**config.mk**
```make
export PLATFORM = asap7
export DESIGN_NAME = karatsuba_multiplier
export DESIGN_NICKNAME = d
export VERILOG_FILES = /design/src/rtl/mul_pkg.sv /design/src/rtl/shift_add_mul.sv /design/src/rtl/karatsuba_multiplier.sv
export SDC_FILE = /design/constraint.sdc
export NUM_CORES = 1
export LEC_CHECK = 0
export BUFFER_PORTS_ARGS = -buffer_cell BUFx2_ASAP7_75t_R
export CAP_MARGIN = 20
export CORE_MARGIN = 2
export CORE_UTILIZATION = 45
export CORNER = TC
export DETAILED_ROUTE_END_ITERATION = 7
export PLACE_DENSITY = 0.66
export SKIP_LAST_GASP = 1
export SLEW_MARGIN = 20
export SYNTH_ARGS = -nofsm -noshare
export SYNTH_HDL_FRONTEND = slang
export SYNTH_SLANG_ARGS = --single-unit
export TNS_END_PERCENT = 5
```
**constraint.sdc**
```tcl
# times in ps, capacitances in fF
create_clock -name Clock -period 888 [get_ports Clock]
set_input_delay 88.8 -clock Clock [delete_from_list [all_inputs] [get_ports Clock]]
set_output_delay 88.8 -clock Clock [all_outputs]
set_load 5 [all_outputs]
```
**src/rtl/mul_pkg.sv**
```systemverilog
// Shared definitions for the Karatsuba multiplier family: FSM state encoding and the
// fixed start-to-done latency that parent blocks and benches can rely on.
package mul_pkg;

  typedef enum logic [2:0] {
    StIdle,
    StLoad,
    StMulZ0,
    StMulZ2,
    StMulZ1,
    StCombine,
    StDone
  } kmul_state_e;

  // Cycles from the accepting edge to the edge that enters DONE.
  function automatic int unsigned kmul_latency(input int unsigned width);
    return 2 + 3 * (width / 2 + 2);
  endfunction

endpackage

```
**src/rtl/shift_add_mul.sv**
```systemverilog
// Sequential unsigned shift-add multiplier: N iterations per Start pulse (the Start edge
// itself handles bit 0), then a one-cycle Done pulse with P valid and held afterwards.
module shift_add_mul #(
  parameter int unsigned N = 9
) (
  input  logic           Clock,
  input  logic           Reset,
  input  logic           Start,
  input  logic [N-1:0]   A,
  input  logic [N-1:0]   B,
  output logic [2*N-1:0] P,
  output logic           Done
);

  localparam int unsigned CntW = $clog2(N + 1);

  logic [N-1:0]   a_sh_q;
  logic [2*N-1:0] b_sh_q;
  logic [2*N-1:0] acc_q;
  logic [CntW-1:0] cnt_q;
  logic           busy_q;
  logic           done_q;
  logic [2*N-1:0] b_ext;

  assign b_ext = {{N{1'b0}}, B};

  always_ff @(posedge Clock or negedge Reset) begin
    if (!Reset) begin
      a_sh_q <= '0;
      b_sh_q <= '0;
      acc_q  <= '0;
      cnt_q  <= '0;
      busy_q <= 1'b0;
      done_q <= 1'b0;
    end else begin
      done_q <= 1'b0;
      if (Start) begin
        acc_q  <= A[0] ? b_ext : '0;
        a_sh_q <= A >> 1;
        b_sh_q <= b_ext << 1;
        cnt_q  <= CntW'(N - 1);
        busy_q <= 1'b1;
      end else if (busy_q) begin
        if (a_sh_q[0]) begin
          acc_q <= acc_q + b_sh_q;
        end
        a_sh_q <= a_sh_q >> 1;
        b_sh_q <= b_sh_q << 1;
        cnt_q  <= cnt_q - CntW'(1);
        if (cnt_q == CntW'(1)) begin
          busy_q <= 1'b0;
          done_q <= 1'b1;
        end
      end
    end
  end

  assign P    = acc_q;
  assign Done = done_q;

endmodule

```
**src/rtl/karatsuba_multiplier.sv**
```systemverilog
// Sequential Karatsuba multiplier: three partial products on one time-shared shift-add
// unit, sign-magnitude handling around an unsigned core, fixed operand-independent latency.
module karatsuba_multiplier
  import mul_pkg::*;
#(
  parameter int unsigned WIDTH  = 16,
  parameter bit          SIGNED = 1'b1
) (
  input  logic               Clock,
  input  logic               Reset,
  input  logic               Start,
  input  logic [WIDTH-1:0]   Multiplier,
  input  logic [WIDTH-1:0]   Multiplicand,
  output logic [2*WIDTH-1:0] Product,
  output logic               Done,
  output logic               Busy
);

  localparam int unsigned H  = WIDTH / 2;
  localparam int unsigned N  = H + 1;
  localparam int unsigned PW = 2 * N;
  localparam int unsigned MW = 2 * WIDTH + 2;

  kmul_state_e state_q, state_d;

  logic [WIDTH-1:0]   a_q, b_q;
  logic               sign_q;
  logic [H-1:0]       alo_q, ahi_q, blo_q, bhi_q;
  logic [H:0]         sx_q, sy_q;
  logic [PW-1:0]      z0_q, z2_q;
  logic [2*WIDTH-1:0] product_q;
  logic               launch_q;

  logic [N-1:0]       sub_a, sub_b;
  logic               sub_start;
  logic [PW-1:0]      sub_p;
  logic               sub_done;

  logic [WIDTH-1:0]   mag_a, mag_b;
  logic [PW-1:0]      z1;
  logic [MW-1:0]      mag_wide;
  logic [2*WIDTH-1:0] mag, result;

  // State register
  always_ff @(posedge Clock or negedge Reset) begin
    if (!Reset) begin
      state_q <= StIdle;
    end else begin
      state_q <= state_d;
    end
  end

  // Next-state logic
  always_comb begin
    state_d = state_q;
    case (state_q)
      StIdle:    if (Start) state_d = StLoad;
      StLoad:    state_d = StMulZ0;
      StMulZ0:   if (sub_done) state_d = StMulZ2;
      StMulZ2:   if (sub_done) state_d = StMulZ1;
      StMulZ1:   if (sub_done) state_d = StCombine;
      StCombine: state_d = StDone;
      StDone:    if (!Start) state_d = StIdle;
      default:   state_d = StIdle;
    endcase
  end

  // Output / sub-multiplier steering
  always_comb begin
    sub_a = '0;
    sub_b = '0;
    case (state_q)
      StMulZ0: begin
        sub_a = {1'b0, alo_q};
        sub_b = {1'b0, blo_q};
      end
      StMulZ2: begin
        sub_a = {1'b0, ahi_q};
        sub_b = {1'b0, bhi_q};
      end
      StMulZ1: begin
        sub_a = sx_q;
        sub_b = sy_q;
      end
      default: ;
    endcase
    sub_start = launch_q;
    Busy      = (state_q != StIdle) && (state_q != StDone);
    Done      = (state_q == StDone);
  end

  // Launch pulse on the first cycle of each MUL phase.
  always_ff @(posedge Clock or negedge Reset) begin
    if (!Reset) begin
      launch_q <= 1'b0;
    end else begin
      launch_q <= (state_d != state_q) &&
                  ((state_d == StMulZ0) || (state_d == StMulZ2) || (state_d == StMulZ1));
    end
  end

  // Magnitudes: two's-complement negation maps the most negative value onto 2^(W-1).
  always_comb begin
    mag_a = (SIGNED && a_q[WIDTH-1]) ? -a_q : a_q;
    mag_b = (SIGNED && b_q[WIDTH-1]) ? -b_q : b_q;
  end

  // Recombination; p1 is still held at the sub-multiplier output during COMBINE.
  always_comb begin
    z1       = sub_p - z2_q - z0_q;
    mag_wide = (MW'(z2_q) << WIDTH) + (MW'(z1) << H) + MW'(z0_q);
    mag      = mag_wide[2*WIDTH-1:0];
    result   = sign_q ? -mag : mag;
  end

  always_ff @(posedge Clock or negedge Reset) begin
    if (!Reset) begin
      a_q       <= '0;
      b_q       <= '0;
      sign_q    <= 1'b0;
      alo_q     <= '0;
      ahi_q     <= '0;
      blo_q     <= '0;
      bhi_q     <= '0;
      sx_q      <= '0;
      sy_q      <= '0;
      z0_q      <= '0;
      z2_q      <= '0;
      product_q <= '0;
    end else begin
      case (state_q)
        StIdle: begin
          if (Start) begin
            a_q <= Multiplier;
            b_q <= Multiplicand;
          end
        end
        StLoad: begin
          sign_q <= SIGNED && (a_q[WIDTH-1] ^ b_q[WIDTH-1]);
          alo_q  <= mag_a[H-1:0];
          ahi_q  <= mag_a[WIDTH-1:H];
          blo_q  <= mag_b[H-1:0];
          bhi_q  <= mag_b[WIDTH-1:H];
          sx_q   <= {1'b0, mag_a[WIDTH-1:H]} + {1'b0, mag_a[H-1:0]};
          sy_q   <= {1'b0, mag_b[WIDTH-1:H]} + {1'b0, mag_b[H-1:0]};
        end
        StMulZ0:   if (sub_done) z0_q <= sub_p;
        StMulZ2:   if (sub_done) z2_q <= sub_p;
        StCombine: product_q <= result;
        default: ;
      endcase
    end
  end

  assign Product = product_q;

  shift_add_mul #(
    .N(N)
  ) u_shift_add_mul (
    .Clock (Clock),
    .Reset (Reset),
    .Start (sub_start),
    .A     (sub_a),
    .B     (sub_b),
    .P     (sub_p),
    .Done  (sub_done)
  );

endmodule

```
==> results of run 1 <==
-- worst max-delay path, delay by kind of cell (launching register included) --
| family | cells | cell delay [ps] |
|---|---|---|
| flip-flops | 1 | 73 |
| AO/OA/AOI/OAI | 3 | 92 |
| XOR/XNOR | 3 | 115 |
| adder cells (fa/ha/maj) | 3 | 188 |
| AND/OR/NAND/NOR | 8 | 302 |
| buffers and inverters | 2 | 59 |
-- cells by family after synthesis --
kind of cell,count (synthesis)
DFF,204
other,1
buffers and inverters,197
AOI/OAI and AO/OA,447
and+or+nand+nor,537
adders and majority gates,70
xor gates and xnor gates,170
-- sequential cells by signal, summed over array words and instances, names as in the netlist, 3 cells and up --
signal and cells:
Product 32, u_shift_add_mul.P 18, z0_q 18, z2_q 18
u_shift_add_mul.b_sh_q 17, a_q 16, b_q 16, sx_q 9
sy_q 9, ahi_q 8, alo_q 8, bhi_q 8
blo_q 8, u_shift_add_mul.a_sh_q 8, u_shift_add_mul.cnt_q 4, state_q 3
-- final cells by class --
class / instances / area share [%]
Clock buffer: 17 / 1.83
Inverter: 115 / 2.00
Sequential cell: 204 / 30.6
Tap cell: 164 / 1.89
Tie cell: 204 / 3.53
Clock inverter: 7 / 0.386
Multi-Input combinational cell: 1224 / 55.3
Timing Repair Buffer: 122 / 4.44
-- layout by cell type (no fill, tap or decap), drive strengths merged, types with 2 or more instances in the layout --
| cell type | count |
|---|---|
| DFFASRHQN | 204 |
| TIEHI | 204 |
| AO21 | 154 |
| BUF | 139 |
| XNOR2 | 129 |
| INV | 121 |
| NAND2 | 107 |
| AND2 | 102 |
| NOR2 | 99 |
| OA21 | 81 |
| AND3 | 68 |
| AOI21 | 59 |
| OR3 | 56 |
| OR2 | 52 |
| XOR2 | 41 |
| OAI21 | 37 |
| MAJ | 36 |
| FA | 34 |
| OA211 | 27 |
| AND4 | 17 |
| OA31 | 15 |
| OR4 | 15 |
| OA222 | 11 |
| AND5 | 9 |
| AO211 | 8 |
| OAI22 | 7 |
| AO221 | 6 |
| AO32 | 6 |
| OA22 | 6 |
| AOI211 | 6 |
| AO22 | 6 |
| NAND3 | 6 |
| AOI221 | 5 |
| AO31 | 5 |
| AOI22 | 4 |
| NOR3 | 4 |
| OA221 | 2 |
| OR5 | 2 |
-- metal layers --
layer	global-route usage, %	vias up	part of all wire [%]
M1	-	5793	-
M2	15.8	8642	36
M3	17.2	548	56
M4	1.35	75	6.2
M5	1.33	0	2.4
M6	0	0	0
M7	0	-	0
-- timing repair --
item,CTS,global route
endpoints found under the hold margin,0,2
pin swaps,3,6
hold buffers,0,1
setup endpoints to repair,3,3
setup buffers,6,9
-- final timing paths --
| check | endpoint | slack (ps) | depth (start not counted) |
|---|---|---|---|
| max in group asynchronous | u_shift_add_mul.b_sh_q[13]$_DFFE_PN0P_ | 665 | 6 |
| min reg2reg | alo_q[0]$_DFFE_PN0P_ | 57 | 1 |
| min in group Clock | a_q[8]$_DFFE_PN0P_ | 21 | 2 |
| max | Product[31]$_DFFE_PN0P_ | 30 | 19 |
| max reg2reg | Product[31]$_DFFE_PN0P_ | 30 | 19 |
| min | Product[24]$_DFFE_PN0P_ | 19 | 2 |
-- Yosys cell counts (2+ instances only) --
cell type / number
DFFASRHQNx1: 204
AO21x1: 153
XNOR2x2: 119
INVx1: 113
NAND2x1: 106
AND2x2: 101
NOR2x1: 98
OA21x2: 81
BUFx2: 77
AND3x1: 66
AOI21x1: 59
OR3x1: 56
OR2x2: 52
XOR2x2: 41
OAI21x1: 37
MAJx2: 36
FAx1: 34
OA211x2: 27
AND4x1: 17
OA31x2: 15
OR4x1: 13
OA222x2: 11
XNOR2x1: 10
AND5x1: 9
AO211x2: 8
OAI22x1: 7
AO221x1: 6
AO22x1: 6
AO32x1: 6
AOI211x1: 6
OA22x2: 6
AO31x2: 5
AOI221x1: 5
NAND3x1: 5
AOI22x1: 4
NOR3x1: 4
BUFx3: 3
AND3x2: 2
INVx2: 2
OA221x2: 2
OR4x2: 2
OR5x1: 2
-- per-stage QoR --
stage	instances	cell area, sq um	hold WS (ps)	util [%]	setup slack, ps
finish	2057	253	19.1	50.9	30.0
global route	2057	253	14.5	50.9	-0.864
CTS	2043	250	17.2	50.3	8.26
detailed placement	2013	244	57.4	49.1	-11.3
global placement	2013	244	57.6	49.1	8.94
floorplan	1829	237	55.3	-	10.8
==> flow_summary.yaml, run 1 <==
die:
  design.die.area_sq_um: 704
  initial_core_util_pct: 46.0
  io_pins: 69
  die_w_um: 26.5
  fp.coreArea_sq_um: 497
  die_y_um: 26.5
  rows: 82
cts:
  worstSkewPairLatency_ps: 86
  cts.sinks: 204
  clk_path_buf_depth: 3
  h-tree-depth: 1
  post_cts_resized: 0
  cts.clk_slew.worst_paths_ps: 19
  numCtsBuffers: 14
  root_buffer: "BUFx8"
  cts_tree: "built"
routing:
  drc: 0
  wire_per_inst_um: 2.15
  first_pass_iters: 4
  initialDrtViolationCount: 296
  wl_m2_um: 1590
  totalWireLength_um: 4420
  wl_m3_um: 2450
  wl_m4_um: 274
  viasPerCell: 7.32
  ant_nets: 0
  vias: 15100
critical_path:
  arrival_ps: 921
  r2r-start: "u_shift_add_mul.P[6]$_DFFE_PN0P_"
  cp-startpoint: "u_shift_add_mul.P[6]$_DFFE_PN0P_"
  slowest_stage: "FAx1"
  worstSetupPathType: "reg2reg"
  worstPathCellList: "INVx1 > FAx1 > XOR2x2 > NAND2x1 > OR3x1 > AO21x1 > XNOR2x2 > FAx1 > BUFx3 > OR2x2 > MAJx2 > AND2x2 > AO211x2 > AO21x1 > XNOR2x1 > OR5x1 > OR5x1 > NAND3x1 > AND3x2"
  start_kind: "flip-flop"
  cpPeakStageDelay_ps: 92
  cp-end-kind: "flip-flop"
  critical_path.max_fanout: 7
  cp.required_ps: 951
final_layout:
  filler_cell_count: 2534
  register_area_sq_um: 77.3
  layout-drive-gt1-share_pct: 35.0
  final_nets: 1954
  synthToLayoutAreaGrowth_pct: 10.7
  multi_input_area_sq_um: 140
  n_antenna_cell: 0
sta:
  skew_ps: 8.81
  worstMarginPinSlew_ps: 224
  period_share_pct: 96.6
  final.setup.tns_ps: 0
  period_minus_slack_ps: 858
  slew_headroom_pct: 30.1
  hold_viol: 0
  max_freq_ghz: 1.17
  setup_viol: 0
  slew_violations: 0
yosys:
  ys_types: 52
  synth_warnings: 1
  yosys.area_share.adder_pct: 5.10
  ys_async_sr_fraction_pct: 100
  avgSynthCellArea_sq_um: 0.141
  post_synth_and_or_nand_nor_area_fraction_pct: 21.4
  yosysSeqAreaShare_pct: 33.8
  synth_cells: 1626
  syn_area_sq_um: 229
  synth_ff_type: "DFFASRHQNx1"
  synth_area_leader_cell: "DFFASRHQNx1"
  yosys.area.top_type_share_pct: 33.8
  synthTopCellsByArea: "DFFASRHQNx1, XNOR2x2, AO21x1, NAND2x1, AND2x2"
  synth_compound_area_share_pct: 22.8
  synth_comb_area_leader: "compound AO/OA/AOI/OAI gates"
  synthXorXnorAreaFrac_pct: 12.0
  synth-seq-cells: 204
global_route:
  grt.total_usage_pct: 7.43
  grt_max_degree: 109
  grt_pass1_vias: 14000
  gr-total-overflow: 0
  grt_pass1_wl_um: 7060
outcome:
  status: "completed"
run:
  max_cap_viol_count: 0
placement:
  post-dp-hpwl_um: 3440
  numPortBuffers: 68
  place_congestion: 0.595
min_path:
  worstHoldPathType: "in2async"
Power of run 1 is left out: the tool's default activity adds up to more than one toggle a clock period on the data nets, which glitch-free logic cannot reach.
==> inputs of run 2 (changes only) <==
Settings changed: ABC_AREA from default to 1.
==> run 2 against run 1 <==
  * Count of clock-buffer cells in the layout up 3
  * Setup slack better by 33 ps
  * Worst hold slack worse by 7.0 ps
  * Synthesized area up 0.88%
  * Global-route usage up 0.65 points
  * Highest routed layer unchanged
==> flow_summary.yaml, run 2 <==
yosys:
  synthMostInstantiatedCell: "INVx1"
  synth_compound_area_share_pct: 22.3
  syn_area_sq_um: 231
  synth-seq-cells: 204
  yosys-top-cells-count: "INVx1, NOR2x1, DFFASRHQNx1, AO21x1, NAND2x1"
  synth_area_leader_cell: "DFFASRHQNx1"
  yosysSeqAreaShare_pct: 33.5
  synthXorXnorAreaFrac_pct: 10.2
  yosys.area.top_type_share_pct: 33.5
  yosys.area_share.adder_pct: 3.18
  synth_cells: 1792
  ys_types: 40
  avgSynthCellArea_sq_um: 0.129
  synthTopCellsByArea: "DFFASRHQNx1, NOR2x1, XOR2x2, AO21x1, INVx1"
  synth_warnings: 1
  ys_async_sr_fraction_pct: 100
  post_synth_and_or_nand_nor_area_fraction_pct: 23.2
  synth_ff_type: "DFFASRHQNx1"
  synth_comb_area_leader: "simple AND/OR/NAND/NOR gates"
sta:
  slew_violations: 0
  final.setup.tns_ps: 0
  holdWs_ps: 12.1
  rsz0062_at_grt: "false"
  slew_headroom_pct: 33.1
  skew_ps: 9.15
  max_freq_ghz: 1.21
  worstMarginPinSlew_ps: 214
  period_share_pct: 92.9
  setup_viol: 0
  period_minus_slack_ps: 825
  hold_viol: 0
placement:
  numPortBuffers: 68
  post-dp-hpwl_um: 3770
  place_congestion: 0.597
  place_inst: 2184
critical_path:
  cp-startpoint: "u_shift_add_mul.P[4]$_DFFE_PN0P_"
  r2r-end: "Product[27]$_DFFE_PN0P_"
  endpoint: "Product[27]$_DFFE_PN0P_"
  start_kind: "flip-flop"
  r2r-start: "u_shift_add_mul.P[4]$_DFFE_PN0P_"
  r2r_cells: 23
  cp-end-kind: "flip-flop"
  slowest_stage: "FAx1"
  cp_common_cell: "AOI21x1"
  critical_path.max_fanout: 6
  cp.required_ps: 949
  worstPathCellList: "INVx1 > FAx1 > XNOR2x2 > INVx2 > AOI21x1 > INVx1 > AOI21x1 > OAI21x1 > XOR2x2 > FAx1 > XOR2x2 > INVx1 > AOI21x1 > AOI21x1 > INVx2 > NOR2x1 > XOR2x2 > NOR3x1 > NAND3x1 > OAI21x1 > NAND2x1 > XNOR2x1 > AO21x2"
  cpPeakStageDelay_ps: 88
  worstSetupPathType: "reg2reg"
  r2r_slack_ps: 63
  arrival_ps: 886
die:
  io_pins: 69
  die_y_um: 26.6
  fp.coreArea_sq_um: 506
  die_w_um: 26.6
  initial_core_util_pct: 45.6
  rows: 83
  design.die.area_sq_um: 709
outcome:
  status: "completed"
routing:
  wire_per_inst_um: 2.17
  wl_m4_um: 291
  vias: 15500
  ant_nets: 0
  viasPerCell: 6.99
  wl_m2_um: 1640
  totalWireLength_um: 4800
  first_pass_iters: 4
  drc: 0
  wl_m3_um: 2730
  initialDrtViolationCount: 313
min_path:
  worstHoldPathType: "in2async"
cts:
  clk_path_buf_depth: 3
  cts.sinks: 204
  postCtsSetupRepairBufs: 0
  numCtsBuffers: 14
  root_buffer: "BUFx8"
  cts.clk_slew.worst_paths_ps: 16
  worstSkewPairLatency_ps: 86
  h-tree-depth: 1
  cts_tree: "built"
  cts_hold_buf: 0
  post_cts_resized: 0
final_layout:
  largest_reg_flops: 32
  utilization_pct: 50.2
  fin_cells: 2215
  n_antenna_cell: 0
  layout-drive-gt1-share_pct: 18.9
  final_cell_mix: "INVx1, NOR2x1, DFFASRHQNx1, TIEHIx1, AO21x1"
  final_nets: 2110
  final_common_cell: "INVx1"
  synthToLayoutAreaGrowth_pct: 10.2
run:
  max_cap_viol_count: 0
global_route:
  grt_max_degree: 124
  grt_pass1_wl_um: 7550
  gr-total-overflow: 0
  grt.total_usage_pct: 8.08
  grt_pass1_vias: 14600
run 2: changes by cell type in the layout (fill, tap and decap cells not counted), sizes merged, moves of 40 or more:
cell	previous run	this run
AND2	102	41
OAI21	37	91
OA21	81	41
INV	121	307
AO21	154	196
NOR2	99	240
XNOR2	129	26
XOR2	41	119
OR2	52	12
run 2: per-layer routing:
layer / global-route usage (%) / share of wire, %
M2: 16.8 / 34
M3: 19.4 / 57
M4: 1.21 / 6.1
M5: 1.28 / 2.7
M6: 0 / 0
M7: 0 / 0
run 2: final cells by class:
type	count	area (sq um)
inverters	305	13.6
flip-flops and latches	204	77.3
multi-input cells	1226	136
well taps	166	4.84
repair buffers	86	7.86
clock buffers	20	5.06
tie cells	204	8.92
fillers	2661	252
clock inverters	4	0.875
run 2: worst min-delay path by stage:
stage / start / cells after the start / endpoint
2_1_floorplan: sx_q[7]$_DFFE_PN0P_ / 1 / sx_q[7]$_DFFE_PN0P_
3_3_place_gp: sy_q[7]$_DFFE_PN0P_ / 1 / sy_q[7]$_DFFE_PN0P_
3_5_place_dp: sy_q[7]$_DFFE_PN0P_ / 1 / sy_q[7]$_DFFE_PN0P_
4_1_cts: Multiplicand[10] / 2 / b_q[10]$_DFFE_PN0P_
5_1_grt: Reset / 1 / Product[19]$_DFFE_PN0P_
6_report: Reset / 1 / Product[19]$_DFFE_PN0P_
run 2: critical path: cells and delay by family, from the launching register on:
kind,cells,cell delay (ps)
AND/OR/NAND/NOR,4,83
XOR/XNOR,5,201
AO/OA/AOI/OAI,7,171
flip-flops,1,76
buffers and inverters,5,100
adder cells (fa/ha/maj),2,165
run 2: cell families (layout without fill, tap and decap cells):
kind of cell,count (synthesis),count (layout)
compound gates,483,483
xor+xnor,145,145
fa+ha+maj,37,37
buf+inv,361,415
flops,204,204
other cells,1,204
simple gates,561,561
run 2: through the flow:
stage | setup slack, ps | area [sq um]
finish | 63.1 | 254
global route | 23.7 | 254
CTS | 2.07 | 252
detailed placement | 5.47 | 246
global placement | 19.7 | 246
floorplan | 51.7 | 239
Power of run 2 is left out for the same reason.
==> inputs of run 3 (changes only) <==
Settings changed: CTS_BUF_LIST from default to BUFx16f_ASAP7_75t_R, PLACE_DENSITY 0.66 to 0.75.
==> run 3 against run 2 <==
  * Global-route usage decreased by 0.39 points
  * Routed wire length shrank 4.9%
  * Via count up 0.52%
  * First-iteration DRC count is 1.9% higher
  * Worst hold slack better by 12 ps
  * Critical endpoint unchanged
==> flow_summary.yaml, run 3 (synthesized netlist as in run 2, its figures left out) <==
outcome:
  status: "completed"
sta:
  period_minus_slack_ps: 838
  max_freq_ghz: 1.19
  setup_viol: 0
  hold_viol: 0
  slew_headroom_pct: 26.1
  final.setup.tns_ps: 0
  worstMarginPinSlew_ps: 237
  period_share_pct: 94.4
  rsz0062_at_grt: "false"
  holdWs_ps: 24.2
  skew_ps: 8.00
  slew_violations: 0
die:
  io_pins: 69
  fp.coreArea_sq_um: 506
  design.die.area_sq_um: 709
  initial_core_util_pct: 45.6
  die_y_um: 26.6
  die_w_um: 26.6
  rows: 83
placement:
  place_congestion: 0.577
  numPortBuffers: 68
  post-dp-hpwl_um: 3590
  place_inst: 2183
routing:
  viasPerCell: 7.05
  ant_nets: 0
  drc: 0
  initialDrtViolationCount: 319
  wire_per_inst_um: 2.07
  totalWireLength_um: 4560
  vias: 15600
  first_pass_iters: 4
cts:
  worstSkewPairLatency_ps: 72
  cts_tree: "built"
  cts_hold_buf: 0
  cts.clk_slew.worst_paths_ps: 16
  clk_path_buf_depth: 3
  post_cts_resized: 0
  h-tree-depth: 1
  cts.sinks: 204
  root_buffer: "BUFx16f"
  numCtsBuffers: 13
final_layout:
  filler_cell_count: 2481
  synthToLayoutAreaGrowth_pct: 9.43
  final_nets: 2107
  fin_cells: 2208
  final_common_cell: "INVx1"
  n_antenna_cell: 0
  final_cell_mix: "INVx1, NOR2x1, DFFASRHQNx1, TIEHIx1, AO21x1"
  layout-drive-gt1-share_pct: 18.7
  largest_reg_flops: 32
global_route:
  grt_max_degree: 129
  gr-total-overflow: 0
  grt_pass1_vias: 14500
  grt_pass1_wl_um: 7290
  grt.total_usage_pct: 7.68
critical_path:
  cp.required_ps: 936
  worstSetupPathType: "reg2reg"
  cp-end-kind: "flip-flop"
  start_kind: "flip-flop"
  arrival_ps: 886
  critical_path.max_fanout: 6
min_path:
  worstHoldPathType: "in2async"
run:
  max_cap_viol_count: 0
-- run 3: cell count changes in the layout (fill, tap and decap cells not counted), sizes merged --
| cell | previous run | this run |
|---|---|---|
| BUF | 106 | 97 |
| CKINVDC | 2 | 0 |
| INV | 307 | 311 |
-- run 3: path summary, 6_finish.rpt --
check / from / to / slack, ps / cells after the start
worst max-delay path: u_shift_add_mul.P[4]$_DFFE_PN0P_ / Product[27]$_DFFE_PN0P_ / 50 / 23
worst min-delay path: Reset / Product[31]$_DFFE_PN0P_ / 24 / 1
worst max register to register: u_shift_add_mul.P[4]$_DFFE_PN0P_ / Product[27]$_DFFE_PN0P_ / 50 / 23
worst min register to register: sy_q[7]$_DFFE_PN0P_ / sy_q[7]$_DFFE_PN0P_ / 60 / 1
max in group asynchronous: Reset / alo_q[5]$_DFFE_PN0P_ / 715 / 3
min in group Clock: Multiplier[11] / a_q[11]$_DFFE_PN0P_ / 36 / 2
-- run 3: worst max-delay path, stage by stage, from the launching register on --
cell         delay, ps
DFFASRHQNx1         76
INVx1               39
FAx1                81
XNOR2x2             47
INVx2               13
AOI21x1             22
INVx1               16
AOI21x1             38
OAI21x1             23
XOR2x2              33
FAx1                92
XOR2x2              59
INVx1               18
AOI21x1             22
AOI21x1             19
INVx2               15
NOR2x1              17
XOR2x2              40
NOR3x1              19
NAND3x1             21
OAI21x1             29
NAND2x1             27
XNOR2x1             24
AO21x2              21
-- run 3: area by class of cell --
cell class                      instances  area (sq um)  share of cell area [%]
Inverter                              305          13.6                    5.38
Tie cell                              204          8.92                    3.54
Timing Repair Buffer                   84          7.28                    2.88
Multi-Input combinational cell       1226           136                    53.7
Clock inverter                          6         0.642                   0.254
Sequential cell                       204          77.3                    30.7
Clock buffer                           13          4.17                    1.65
Tap cell                              166          4.84                    1.92
-- run 3: per-layer routing --
layer	wire length (um)	part of all wire [%]	global-route usage [%]	vias to the layer above
M4	377	8.3	1.29	92
M7	0	0	0	-
M1	-	-	-	5930
M2	1540	34	16.5	8786
M5	125	2.7	1.28	0
M3	2520	55	17.9	748
M6	0	0	0	0
-- run 3: stage by stage --
step | setup slack (ps) | utilization, % | instance area [sq um]
5_1_grt | 22.0 | 49.9 | 252
3_5_place_dp | -5.28 | 48.7 | 246
2_1_floorplan | 51.7 | - | 239
4_1_cts | 18.8 | 49.7 | 251
3_3_place_gp | 19.0 | 48.7 | 246
6_report | 49.9 | 49.9 | 252
-- run 3: what timing repair did --
action	in CTS	in global routing
endpoints found under the setup margin	1	4
pin swaps	1	1
setup buffers	3	1
endpoints found under the hold margin	0	0
Power of run 3 is left out for the same reason.
